`src/rtl/seq_divider.sv`:
```
// rtl/seq_divider.sv - multi-cycle signed restoring divider (quotient to LO, remainder to HI)
//
// Ports:
//   clock, reset_n         rising-edge clock, asynchronous active-low reset
//   start                  request; accepted only while busy=0
//   dividend, divisor      signed operands, sampled when start is accepted
//   busy                   high while an operation is in flight (CALC and FIX)
//   done                   one-cycle pulse; quotient/remainder valid from this cycle
//   quotient, remainder    signed results, held until the next completed operation
//   div_by_zero            only when SEQ_DIV_DZ_FLAG_EN is defined: set by a divide by zero,
//                          cleared at the next accepted start
//
// Optional feature macro: SEQ_DIV_DZ_FLAG_EN

module seq_divider #(
    parameter int WIDTH = 32
) (
    input  logic             clock,
    input  logic             reset_n,
    input  logic             start,
    input  logic [WIDTH-1:0] dividend,
    input  logic [WIDTH-1:0] divisor,
    output logic             busy,
    output logic             done,
    output logic [WIDTH-1:0] quotient,
`ifdef SEQ_DIV_DZ_FLAG_EN
    output logic [WIDTH-1:0] remainder,
    output logic             div_by_zero
`else
    output logic [WIDTH-1:0] remainder
`endif
);

    localparam int CW = (WIDTH > 1) ? $clog2(WIDTH) : 1;

    typedef enum logic [1:0] {
        IDLE = 2'd0,
        CALC = 2'd1,
        FIX  = 2'd2
    } state_t;

    state_t           state;
    state_t           state_next;
    logic [CW-1:0]    count;
    logic [WIDTH-1:0] q_reg;
    logic [WIDTH-1:0] r_reg;
    logic [WIDTH-1:0] d_mag;
    logic             sign_a;
    logic             sign_q;
    logic [WIDTH:0]   r_shift;
    logic [WIDTH:0]   r_trial;
    logic             fits;
`ifdef SEQ_DIV_DZ_FLAG_EN
    logic             dz_op;
`endif

    // Magnitude as WIDTH-bit unsigned: the most negative value maps to 2^(WIDTH-1) exactly.
    function automatic logic [WIDTH-1:0] mag(input logic [WIDTH-1:0] v);
        return v[WIDTH-1] ? (~v + 1'b1) : v;
    endfunction

    // One restoring step: shift the next dividend bit into R, try subtracting |divisor|.
    // R < |divisor| <= 2^(WIDTH-1), so the shifted value fits in WIDTH+1 bits and the
    // borrow out of the trial subtraction is the "does not fit" indication.
    always_comb begin
        r_shift = {r_reg, q_reg[WIDTH-1]};
        r_trial = r_shift - {1'b0, d_mag};
        fits    = ~r_trial[WIDTH];
    end

    always_comb begin
        state_next = state;
        case (state)
            IDLE: if (start) state_next = (divisor == '0) ? FIX : CALC;
            CALC: if (count == '0) state_next = FIX;
            FIX:  state_next = IDLE;
            default: state_next = IDLE;
        endcase
    end

    assign busy = (state != IDLE);

    always_ff @(posedge clock or negedge reset_n) begin
        if (!reset_n) begin
            state     <= IDLE;
            done      <= 1'b0;
            count     <= '0;
            q_reg     <= '0;
            r_reg     <= '0;
            d_mag     <= '0;
            sign_a    <= 1'b0;
            sign_q    <= 1'b0;
            quotient  <= '0;
            remainder <= '0;
`ifdef SEQ_DIV_DZ_FLAG_EN
            dz_op       <= 1'b0;
            div_by_zero <= 1'b0;
`endif
        end else begin
            state <= state_next;
            done  <= (state == FIX);
            case (state)
                IDLE: begin
                    if (start) begin
                        sign_a <= dividend[WIDTH-1];
                        d_mag  <= mag(divisor);
                        count  <= CW'(WIDTH - 1);
                        r_reg  <= '0;
                        if (divisor == '0) begin
                            // Preload the divide-by-zero result so FIX needs no special case:
                            // Q = all-ones unsigned, R = |dividend| re-signed to the dividend.
                            sign_q <= 1'b0;
                            q_reg  <= '1;
                            r_reg  <= mag(dividend);
                        end else begin
                            sign_q <= dividend[WIDTH-1] ^ divisor[WIDTH-1];
                            q_reg  <= mag(dividend);
                        end
`ifdef SEQ_DIV_DZ_FLAG_EN
                        dz_op       <= (divisor == '0);
                        div_by_zero <= 1'b0;
`endif
                    end
                end
                CALC: begin
                    r_reg <= fits ? r_trial[WIDTH-1:0] : r_shift[WIDTH-1:0];
                    q_reg <= {q_reg[WIDTH-2:0], fits};
                    count <= count - 1'b1;
                end
                FIX: begin
                    quotient  <= sign_q ? (~q_reg + 1'b1) : q_reg;
                    remainder <= sign_a ? (~r_reg + 1'b1) : r_reg;
`ifdef SEQ_DIV_DZ_FLAG_EN
                    div_by_zero <= dz_op;
`endif
                end
                default: ;
            endcase
        end
    end

endmodule

```
`config.mk`:
```
export PLATFORM = asap7
export DESIGN_NAME = seq_divider
export DESIGN_NICKNAME = d
export VERILOG_FILES = /design/src/rtl/seq_divider.sv
export SDC_FILE = /design/constraint.sdc
export NUM_CORES = 1
export LEC_CHECK = 0
export BUFFER_PORTS_ARGS = -buffer_cell BUFx3_ASAP7_75t_R
export CORE_ASPECT_RATIO = 0.6
export CORE_MARGIN = 2
export CORE_UTILIZATION = 30
export CORNER = WC
export DETAILED_ROUTE_END_ITERATION = 8
export RECOVER_POWER = 100
export SYNTH_ARGS = -nofsm -noshare
export SYNTH_HDL_FRONTEND = slang
export SYNTH_SLANG_ARGS = --single-unit
```
`constraint.sdc`:
```
# times in ps, capacitances in fF
create_clock -name clock -period 970 [get_ports clock]
set_input_delay 194 -clock clock [delete_from_list [all_inputs] [get_ports clock]]
set_output_delay 194 -clock clock [all_outputs]
set_load 2 [all_outputs]
```
==> metrics list, run 1 <==
* Avg WL per Cell: ~2.7 um
* Relative slew slack: -0.591
- Vias in the first global route: 13100
* Post-route standard cell area excluding fillers: around 220 um^2
* Synth async-reset ratio: 1.00
- Buffers placed on the I/O ports in this run total 132.
- Yosys warning count: 1
- H-tree depth: 4
- Data arrival time of the critical path: between 900 and 1000 ps
- Worst R2R Start: q_reg[31]
* Layout Area Growth over Synthesis: 12.5%
- WL final: 5330 um
- Number of nets with antenna violations after detailed routing: 0
* Wire length of the first global-routing pass: 7770 um
- In this run the worst hold path is classified as flip-flop to flip-flop.
- Most frequent cells in the layout: 170 x DFFASRHQNx1_ASAP7_75t_R, 170 x TIEHIx1_ASAP7_75t_R, 163 x AND2x2_ASAP7_75t_R
- First-pass iteration count of the detailed router: 4
- Count of max-cap constraint violations: 0
- Synth Register Bits: 170
* Number of hold violations in the final report: 0
* Sum Neg Setup Slack: 0 ps
* Placed Cells: ~1900
- STA classifies the critical path startpoint as an input pin.
* Die span in y: 23.9 um
- Num CTS Buffers: 17
* Netlist cell types: 40
* Overall routing resource usage: 0.0704
* DR WL M3: 2260 um
- After synthesis, the cell types taking the most area are DFFASRHQNx1_ASAP7_75t_R 33%, XNOR2x2_ASAP7_75t_R 11%, AND2x2_ASAP7_75t_R 7.2%.
* Crit. End Element: flip-flop
* Number of placement rows: 73
- The worst register-to-register path has a setup slack of 133 ps.
* Horizontal extent of the die: 37.2 um
* Final setup fails: 0
- Start point of the worst min-delay path: count[4]
* Placed cell areas: 218 um^2
* Area enclosed by the die boundary: a little under 900 um^2
- The synthesized netlist occupies a cell area of 198 um^2.
- Synthesized area per cell: 0.132 um^2
- DP Wirelength: 4170 um
* Crit path from: divisor[4]
- Summed over all nets, wire length on M4 after detailed routing comes to ~560 um.
- Once routing completed, OpenROAD measured the worst setup slack at 104 ps.
- PwrDens: 6640 nW/um^2
* Clock tree from TritonCTS: done
- Of the synthesized area, sequential elements account for 0.325.
* Placeable Area: between 600 and 700 um^2
- In this run, the number of DRC markers left after iteration 0 of detailed routing was 449.
- In the final routing, the length of wire on M2 measures 2270 um.
* Pre-CTS setup slack: 19.4 ps
* Filler cells: about 3200
- In this run the worst setup path terminates at r_reg[26].
- Hold-fix buffers at CTS: 0
- The initial utilization of the core area, before any placement, comes to 0.304.
- For the worst-skew pair, the clock arrives at the later sink with an insertion delay of 120 ps.
- Violated checks: slew limit
* Tightest Pin Transition: 509 ps
- Crit Path Category: input pin to flip-flop
- Worst ir drop on vdd: 2.26 mV
* Total number of vias: about 15000
- Number of cells traversed by the worst register-to-register path: 12
- At the end of routability-driven placement, the weighted congestion stood at about 0.57.
- Setup Fix Bufs, Post-CTS: 0
- Final worst path period share: 0.893
- Entering global routing, the biggest net connects 70 pins.
- Static Leakage: roughly 2.2 uW
* Run status: complete, but fails checks
- Hold_ws: 93.3 ps
- Ratio of cells with drive above 1 in the final layout: 0.401
- RSZ-0062 raised after global routing: no
* # clock sinks: 170
* Drt drc: 0
- Net count, final: between 1500 and 2000
- STA puts the critical path data required time at 1047 ps.
* Maximum fanout count along the critical path: 29
- The smallest clock period supported by the final layout is computed as 866 ps.
* Cells after Synth: 1506
- The number of antenna diodes in the final layout is 0.
* Post-cts repair resize count: 0
- Across the routed clock network, the largest skew measured is about 12 ps.
- R2r endpoint: r_reg[8]
* Clock Path Buffers: 2
- Global routing finished with a remaining overflow of 0.
- The synthesized design spends more area on one cell type than any other, namely DFFASRHQNx1_ASAP7_75t_R.
- In the synthesized netlist the dominant register cell turns out to be DFFASRHQNx1_ASAP7_75t_R.
* Library cell used as clock root buffer: BUFx8_ASAP7_75t_R
- Mean number of vias per cell: approximately 7.7
- Achievable Freq: 1.15 GHz
* IO Count: roughly 130
- Proportion of netlist area held by the largest area contributor: 0.325
- Final number of max-transition violations: 253
* Non-Filler Instances: 1947
- Worst-path clk slew: 21 ps
-- cells in the mapped netlist, drive strengths merged (2+ instances only) --
master,instances
AO31,2
AO221,9
OA33,12
AND5,8
NOR2,42
OA21,83
AO21,157
NAND3,3
AND2,163
AOI211,6
AOI21,39
NAND2,77
XOR2,44
DFFASRHQN,170
AO32,13
OR3,65
AND4,15
OA211,43
INV,136
MAJ,12
AND3,63
XNOR2,139
OA31,2
OR4,14
OR5,6
OR2,21
BUF,92
OA22,4
AOI22,9
AO22,7
OAI21,40
NOR3,4
-- worst min-delay path by stage --
stage / endpoint / slack [ps] / cells past startpoint
6_report: count[4] / 93 / 1
5_1_grt: count[4] / 97 / 1
4_1_cts: done / 83 / 1
3_5_place_dp: count[3] / 92 / 1
3_3_place_gp: count[3] / 90 / 1
2_1_floorplan: count[3] / 87 / 1
-- cell type report --
type	count	area (um^2)	share of cell area
multi-input combinational	1107	121	0.543
sequential	170	64.4	0.289
timing repair buffer	150	12.0	0.0538
tie	170	7.44	0.0333
clock buffer	22	6.01	0.0269
inverter	136	5.95	0.0267
tap	183	5.34	0.0239
clock inverter	9	0.787	0.00353
-- layer usage --
layer | global-route usage | part of all wire
M3 | 0.121 | 0.42
M5 | 0.0214 | 0.042
M2 | 0.177 | 0.43
M6 | 0 | 0
M4 | 0.0275 | 0.11
M7 | 0 | 0
-- through the flow --
stage               power (uW)   util
floorplan                 1160      -
global placement          1310  0.334
detailed placement        1320  0.334
CTS                       1500  0.344
global route              1540  0.342
finish                    1480  0.342
-- report_power, final --
group / total, uW / switching, uW / internal (uW)
Sequential: 384 / 101 / 282
Combinational: 917 / 412 / 503
Clock: 179 / 72.5 / 106
-- kinds of logic after synthesis --
| family | after synthesis | synth area share |
|---|---|---|
| adder cells (fa/ha/maj) | 13 | 0.00897 |
| AO/OA/AOI/OAI | 430 | 0.234 |
| AND/OR/NAND/NOR | 481 | 0.219 |
| buffers and inverters | 228 | 0.0642 |
| XOR/XNOR | 183 | 0.148 |
| flip-flops | 170 | 0.325 |
| other | 1 | 0.000221 |
-- worst max-delay path, cell delays in order --
cell	delay, ps
BUFx2_ASAP7_75t_R	30
OR5x1_ASAP7_75t_R	97
OR5x1_ASAP7_75t_R	88
OR3x1_ASAP7_75t_R	65
OR5x1_ASAP7_75t_R	83
OR4x1_ASAP7_75t_R	82
OR3x1_ASAP7_75t_R	56
AO21x1_ASAP7_75t_R	34
BUFx2_ASAP7_75t_R	75
AO21x1_ASAP7_75t_R	62
AOI22x1_ASAP7_75t_R	28
OA21x2_ASAP7_75t_R	40
No activity file was read; power rests on OpenSTA's default activity.
==> run 2: changes to the inputs <==
GPL_TIMING_DRIVEN = 0   (was unset)
REMOVE_ABC_BUFFERS = 1   (was unset)
==> run 2 against run 1 <==
Against the previous run: the flow still finishes with violations (slew limit); cell area increased by 2.1%; total power increased by 1.2%; combinational power increased by 1%; sequential share of layout area decreased by 0.60 points; sequential power about the same; worst hold slack got worse by 1.1 ps; maximum frequency decreased by 8.8%; clock power increased by 4%.
==> metrics list, run 2 (same netlist as run 1, synthesis figures left out) <==
- Run status: complete, but fails checks
- Violated checks: slew limit
- Clock Path Buffers: 2
- TritonCTS built the clock tree.
* Net count, final: 1843
- The cell sitting at the root of the clock tree is a BUFx8_ASAP7_75t_R.
- Summing internal, switching and leakage power gives 1500 uW.
* Skew final: 14.0 ps
- Hold Crit Class: flip-flop to flip-flop
- The detailed router placed 14800 vias in this run.
- Crit Path Category: input pin to flip-flop
* DP Wirelength: 3990 um
- Ratio of cells with drive above 1 in the final layout: 0.411
- Setup Fix Bufs, Post-CTS: 0
- The count of nets left with antenna violations once routing finished came out at 0.
* Hold Path Cell Cnt: 1
- H-tree depth: 4
* R2r endpoint: r_reg[29]
* Count of max-cap constraint violations: 0
- Maximum fanout count along the critical path: 15
- End point of the worst hold path: remainder[28]
- The die covers ~900 um^2.
- The first routing iteration left 300 violations.
* Drt drc: 0
- Wire length of the first global-routing pass: ~7400 um
- Including well taps, the total number of placed cells is approximately 1900.
* Effective utilization at floorplan: 0.304
- From left edge to right edge, the die measures 37.2 um.
* Number of cells traversed by the worst register-to-register path: 12
- Required @ worst endpoint: ~1000 ps
- For the pin with the worst max-slew slack, the measured transition is between 400 and 500 ps.
- Summed over all cells, the static leakage comes to 2.30 uW.
- Final worst path period share: 0.979
- Worst ir drop on vdd: 2.04 mV
- Pin count of the biggest net entering global routing: 64
- After routing the design area is 228 um^2.
- PwrDens: ~6600 nW/um^2
- The final number of hold-violating endpoints is 0.
- STA classifies the critical path endpoint as a flip-flop.
- The count of cells in the finished layout, fillers not included, comes to 1971.
- Mean number of vias per cell: 7.52
- Number of placement rows: 73
- The smallest clock period supported by the final layout is computed as 950 ps.
* Total global routing overflow: 0
- The max-slew violation count came to 208.
* RePlAce Congestion: 0.584
- Dividing the detail-routed wire length by the instance count gives 2.54 um.
- The worst hold path begins at remainder[28].
- RSZ-0062 raised after global routing: no
* Achievable Freq: ~1.1 GHz
* IO Count: 133
- Internal reg-to-reg setup slack: 80 ps
- CTS saw 170 sinks.
- Worst-path clk slew: 20 ps
* Setup ws final: 20.3 ps
* Most frequent cells in the layout: 170 x DFFASRHQNx1_ASAP7_75t_R, 170 x TIEHIx1_ASAP7_75t_R, 163 x AND2x2_ASAP7_75t_R
- Clock insertion delay at the later pin of the skew report: 121 ps
- I/O Buffers: 132
- Pre-CTS setup slack: -164 ps
- After detailed routing, the total wire length is about 5000 um.
* Final setup fails: 0
* Data arrival time of the critical path: around 1000 ps
- The number of global-route vias before repair is 13000.
- Counting the buffers created by CTS gives 17.
* Worst R2R Start: state[0]
- Startpoint class of the critical path: input pin
- After filler insertion, the fill cell instance count of the layout stands at ~3100.
- For this run, the total global-route usage over all layers was measured as 0.0661.
- Placed cell areas: 223 um^2
- The core region is 652 um^2.
* Die span in y: ~24 um
- The pre-antenna-repair detailed-routing pass consisted of 4 iterations.
- Layout Area Growth over Synthesis: 14.9%
* Count of antenna diodes in the layout: 0
- Relative slew slack: -0.502
- The tightest hold path in the finished design has a slack of 92.2 ps.
==> run 2: cell count changes in the layout (fill, tap and decap cells not counted), sizes merged <==
cell     change
AO21         +1
CKINVDC      +1
BUF         +22
==> run 2: per-stage QoR <==
stage | util | TNS (ps)
finish | 0.349 | 0
global route | 0.349 | 0
CTS | 0.353 | 0
detailed placement | 0.342 | -4438
global placement | 0.331 | -31774
floorplan | - | -1070
==> run 2: how the worst max path moves through the flow <==
stage | from | to | slack [ps] | cells past startpoint
4_1_cts | divisor[4] | r_reg[26] | 11 | 12
6_report | divisor[4] | r_reg[26] | 20 | 12
3_5_place_dp | divisor[4] | q_reg[1] | -164 | 11
5_1_grt | divisor[4] | r_reg[26] | 8 | 12
3_3_place_gp | state[0] | quotient[2] | -383 | 4
2_1_floorplan | divisor[4] | q_reg[21] | -48 | 9
==> run 2: final cells by class <==
cell class	count	area [um^2]	area share
Multi-Input combinational cell	1108	121	0.532
Sequential cell	170	64.4	0.283
Timing Repair Buffer	172	16.0	0.0702
Tie cell	170	7.44	0.0327
Clock buffer	22	6.21	0.0273
Inverter	136	5.95	0.0261
Tap cell	183	5.34	0.0234
Clock inverter	10	1.20	0.00525
==> run 2: what timing repair did <==
action                     in CTS  in global routing
cloned                          0                  1
resized for setup               1                  1
hold buffers                    0                  0
setup endpoints to repair      25                 23
==> run 2: per-layer routing <==
layer / wire length (um) / track usage / up-vias / share of wire
M6: 0 / 0 / 0 / 0
M5: 253 / 0.0237 / 0 / 0.051
M7: 0 / 0 / - / 0
M4: 448 / 0.0213 / 151 / 0.089
M2: 2170 / 0.167 / 8399 / 0.43
M3: 2130 / 0.114 / 773 / 0.43
M1: - / - / 5507 / -
==> run 2: power breakdown <==
group / internal, uW / switching, uW / total (uW)
sequential: 282 / 99.0 / 381
clock: 111 / 74.8 / 186
combinational: 526 / 402 / 930
==> run 2: critical path: stages <==
cell	delay [ps]
BUFx3_ASAP7_75t_R	25
OR5x1_ASAP7_75t_R	98
OR5x1_ASAP7_75t_R	94
OR3x1_ASAP7_75t_R	66
OR5x1_ASAP7_75t_R	113
OR4x1_ASAP7_75t_R	88
OR3x1_ASAP7_75t_R	87
BUFx6f_ASAP7_75t_R	53
AO21x2_ASAP7_75t_R	73
AO21x1_ASAP7_75t_R	57
AOI22x1_ASAP7_75t_R	25
OA21x2_ASAP7_75t_R	37
==> run 3: changes to the inputs <==
CORE_UTILIZATION = 45   (was 30)
REMOVE_ABC_BUFFERS = unset   (was 1)
==> run 3 against run 2 <==
Against the previous run: the run still ends with slew limit unresolved; clock power is essentially flat; sequential share of layout area shrank 0.080 points; flip-flop and latch count is the same; global-route usage grew 3.9 points; register-to-register slack gained 69 ps; maximum frequency grew 2.8%; die area shrank 29%; setup slack gained 26 ps; combinational power grew 5.2%; critical path depth grew 1; cell area grew 0.28%; highest routed layer unchanged.
==> metrics list, run 3 (same netlist as run 1, synthesis figures left out) <==
* Internal reg-to-reg setup slack: between 100 and 150 ps
* Horizontal extent of the die: 31.1 um
* RePlAce Congestion: approximately 0.61
- TritonCTS built the clock tree.
- Setup violations remaining at the end of the flow were counted as 0.
- Most frequent cells in the layout: 170 x DFFASRHQNx1_ASAP7_75t_R, 170 x TIEHIx1_ASAP7_75t_R, 163 x AND2x2_ASAP7_75t_R
* Crit. End Element: flip-flop
* Start point of the worst min-delay path: remainder[28]
- After floorplanning, the core was divided into 59 placement rows.
- Violated checks: slew limit
* DP Wirelength: between 4000 and 5000 um
- The final number of hold-violating endpoints was 0.
* Effective utilization at floorplan: 0.461
- Drt drc: 0
- Clock-pin slew was measured on the worst setup and hold paths at approximately 20 ps.
* Number of nets with antenna violations after detailed routing: 0
- Pin count of the biggest net entering global routing: 62
* Worst R2R Start: r_reg[2]
* End point of the worst hold path: remainder[28]
- Avg WL per Cell: 2.85 um
* Ratio of cells with drive above 1 in the final layout: 0.426
- Worst ir drop on vdd: around 2.5 mV
- The net count of the finished layout is 1896.
- Required @ worst endpoint: 1044 ps
* IO Count: 133
- Post-layout util: 0.531
- Area enclosed by the die boundary: roughly 630 um^2
- Achievable Freq: around 1.1 GHz
- Register area: between 60 and 70 um^2
* Crit Path Category: input pin to flip-flop
* Count of max-cap constraint violations: 0
- Tightest Pin Transition: 467 ps
- Counting every sink on the clock net gives 170.
- Static Leakage: 2.27 uW
- Hold-fix buffers at CTS: 0
* PwrDens: 6660 nW/um^2
- The routed layout has 15800 vias.
- For this block, the routed nets add up to 5670 um of wire.
- The number of placed instances, taps included, is 1957.
* Multi-input gate area: 121 um^2
- The worst pin sits at a relative slew slack of -0.459.
- Time the worst path needs with I/O delays and setup: 924 ps
- Mean number of vias per cell: 7.94
- The max-slew violation count was 175.
- Setup total negative slack on the finished layout was measured at 0 ps.
* Layout Area Growth over Synthesis: 15.2%
- Hold Path Cell Cnt: 1
- Of the available clock period, the critical path in the final layout requires 0.952.
- Clock Path Buffers: 2
- The endpoint identified for the worst register-to-register timing path is remainder[31].
- Buffers inserted during clock tree synthesis total 17.
- Hold Crit Class: flip-flop to flip-flop
* Number of cells traversed by the worst register-to-register path: 10
* RSZ-0062 raised after global routing: no
- In this run the worst path has a maximum fanout of 10.
* H-tree depth: 4
- Clock skew on the completed layout was measured at between 10 and 15 ps.
* Library cell used as clock root buffer: BUFx8_ASAP7_75t_R
- Once layout is complete, the cells apart from fillers number roughly 2000.
* Run status: complete, but fails checks
* Post-cts repair resize count: 0
- Data arrival time of the critical path: 998 ps
- After global routing the overflow that remains totals 0.
- After floorplanning, the core was sized to cover around 430 um^2.
- 0 antenna diodes ended up in the layout.
- Vias in the first global route: 13600
* First-pass iteration count of the detailed router: 6
- The worst setup path is launched from an input pin.
- I/O Buffers: 132
- Clock insertion delay at the later pin of the skew report: 120 ps
- DRC violation total after the first TritonRoute iteration: 413
- Filler cells: 2427
* Wire length of the first global-routing pass: 8210 um
- Setup Fix Bufs, Post-CTS: 0
* Overall routing resource usage: 0.105
* Die span in y: a little over 20 um
## run 3: cell types whose count changed in the layout (fill, tap and decap cells not counted), sizes merged
cell and change:
AO21 -1, CKINVDC +3, BUF +51
## run 3: worst max-delay path by stage
stage,endpoint,start
after floorplan,q_reg[11],divisor[4]
after global placement,q_reg[8],divisor[4]
after detailed placement,q_reg[8],divisor[4]
after CTS,q_reg[8],divisor[4]
after global routing,q_reg[3],divisor[4]
final,q_reg[3],divisor[4]
## run 3: metrics by stage
stage                     setup slack (ps)  hold slack, ps  power (uW)  cell area, um^2
final                                 46.4            91.6        1520              228
after global routing                  33.8            96.9        1570              228
after CTS                             80.9            81.6        1530              230
after detailed placement             -36.5            92.5        1350              222
after global placement               -33.1            89.9        1340              221
after floorplan                       62.2            87.1        1160              206
## run 3: per-layer routing
layer	GRT usage	wire length [um]
M2	0.280	2430
M3	0.177	2330
M4	0.0404	759
M5	0.0226	154
M6	0	0
M7	0	0
## run 3: worst max-delay path, stage by stage
cell	delay, ps
BUFx2_ASAP7_75t_R	29
OR5x1_ASAP7_75t_R	94
OR5x1_ASAP7_75t_R	86
OR3x1_ASAP7_75t_R	64
OR5x1_ASAP7_75t_R	108
OR4x1_ASAP7_75t_R	85
OR3x1_ASAP7_75t_R	55
BUFx2_ASAP7_75t_R	54
AO21x1_ASAP7_75t_R	44
BUFx2_ASAP7_75t_R	52
BUFx4f_ASAP7_75t_R	47
OA211x2_ASAP7_75t_R	59
AOI21x1_ASAP7_75t_R	21
## run 3: layout make-up
cell class              count  area share
multi-input cells        1107       0.530
flip-flops and latches    170       0.282
repair buffers            134      0.0469
tie cells                 170      0.0326
plain buffers              92      0.0296
inverters                 136      0.0260
clock buffers              19      0.0245
well taps                 148      0.0189
clock inverters            13     0.00945
## run 3: report_power, final
part | switching (uW) | internal [uW] | total, uW
combinational | 458 | 518 | 978
clock | 79.2 | 103 | 183
sequential | 78.6 | 282 | 361
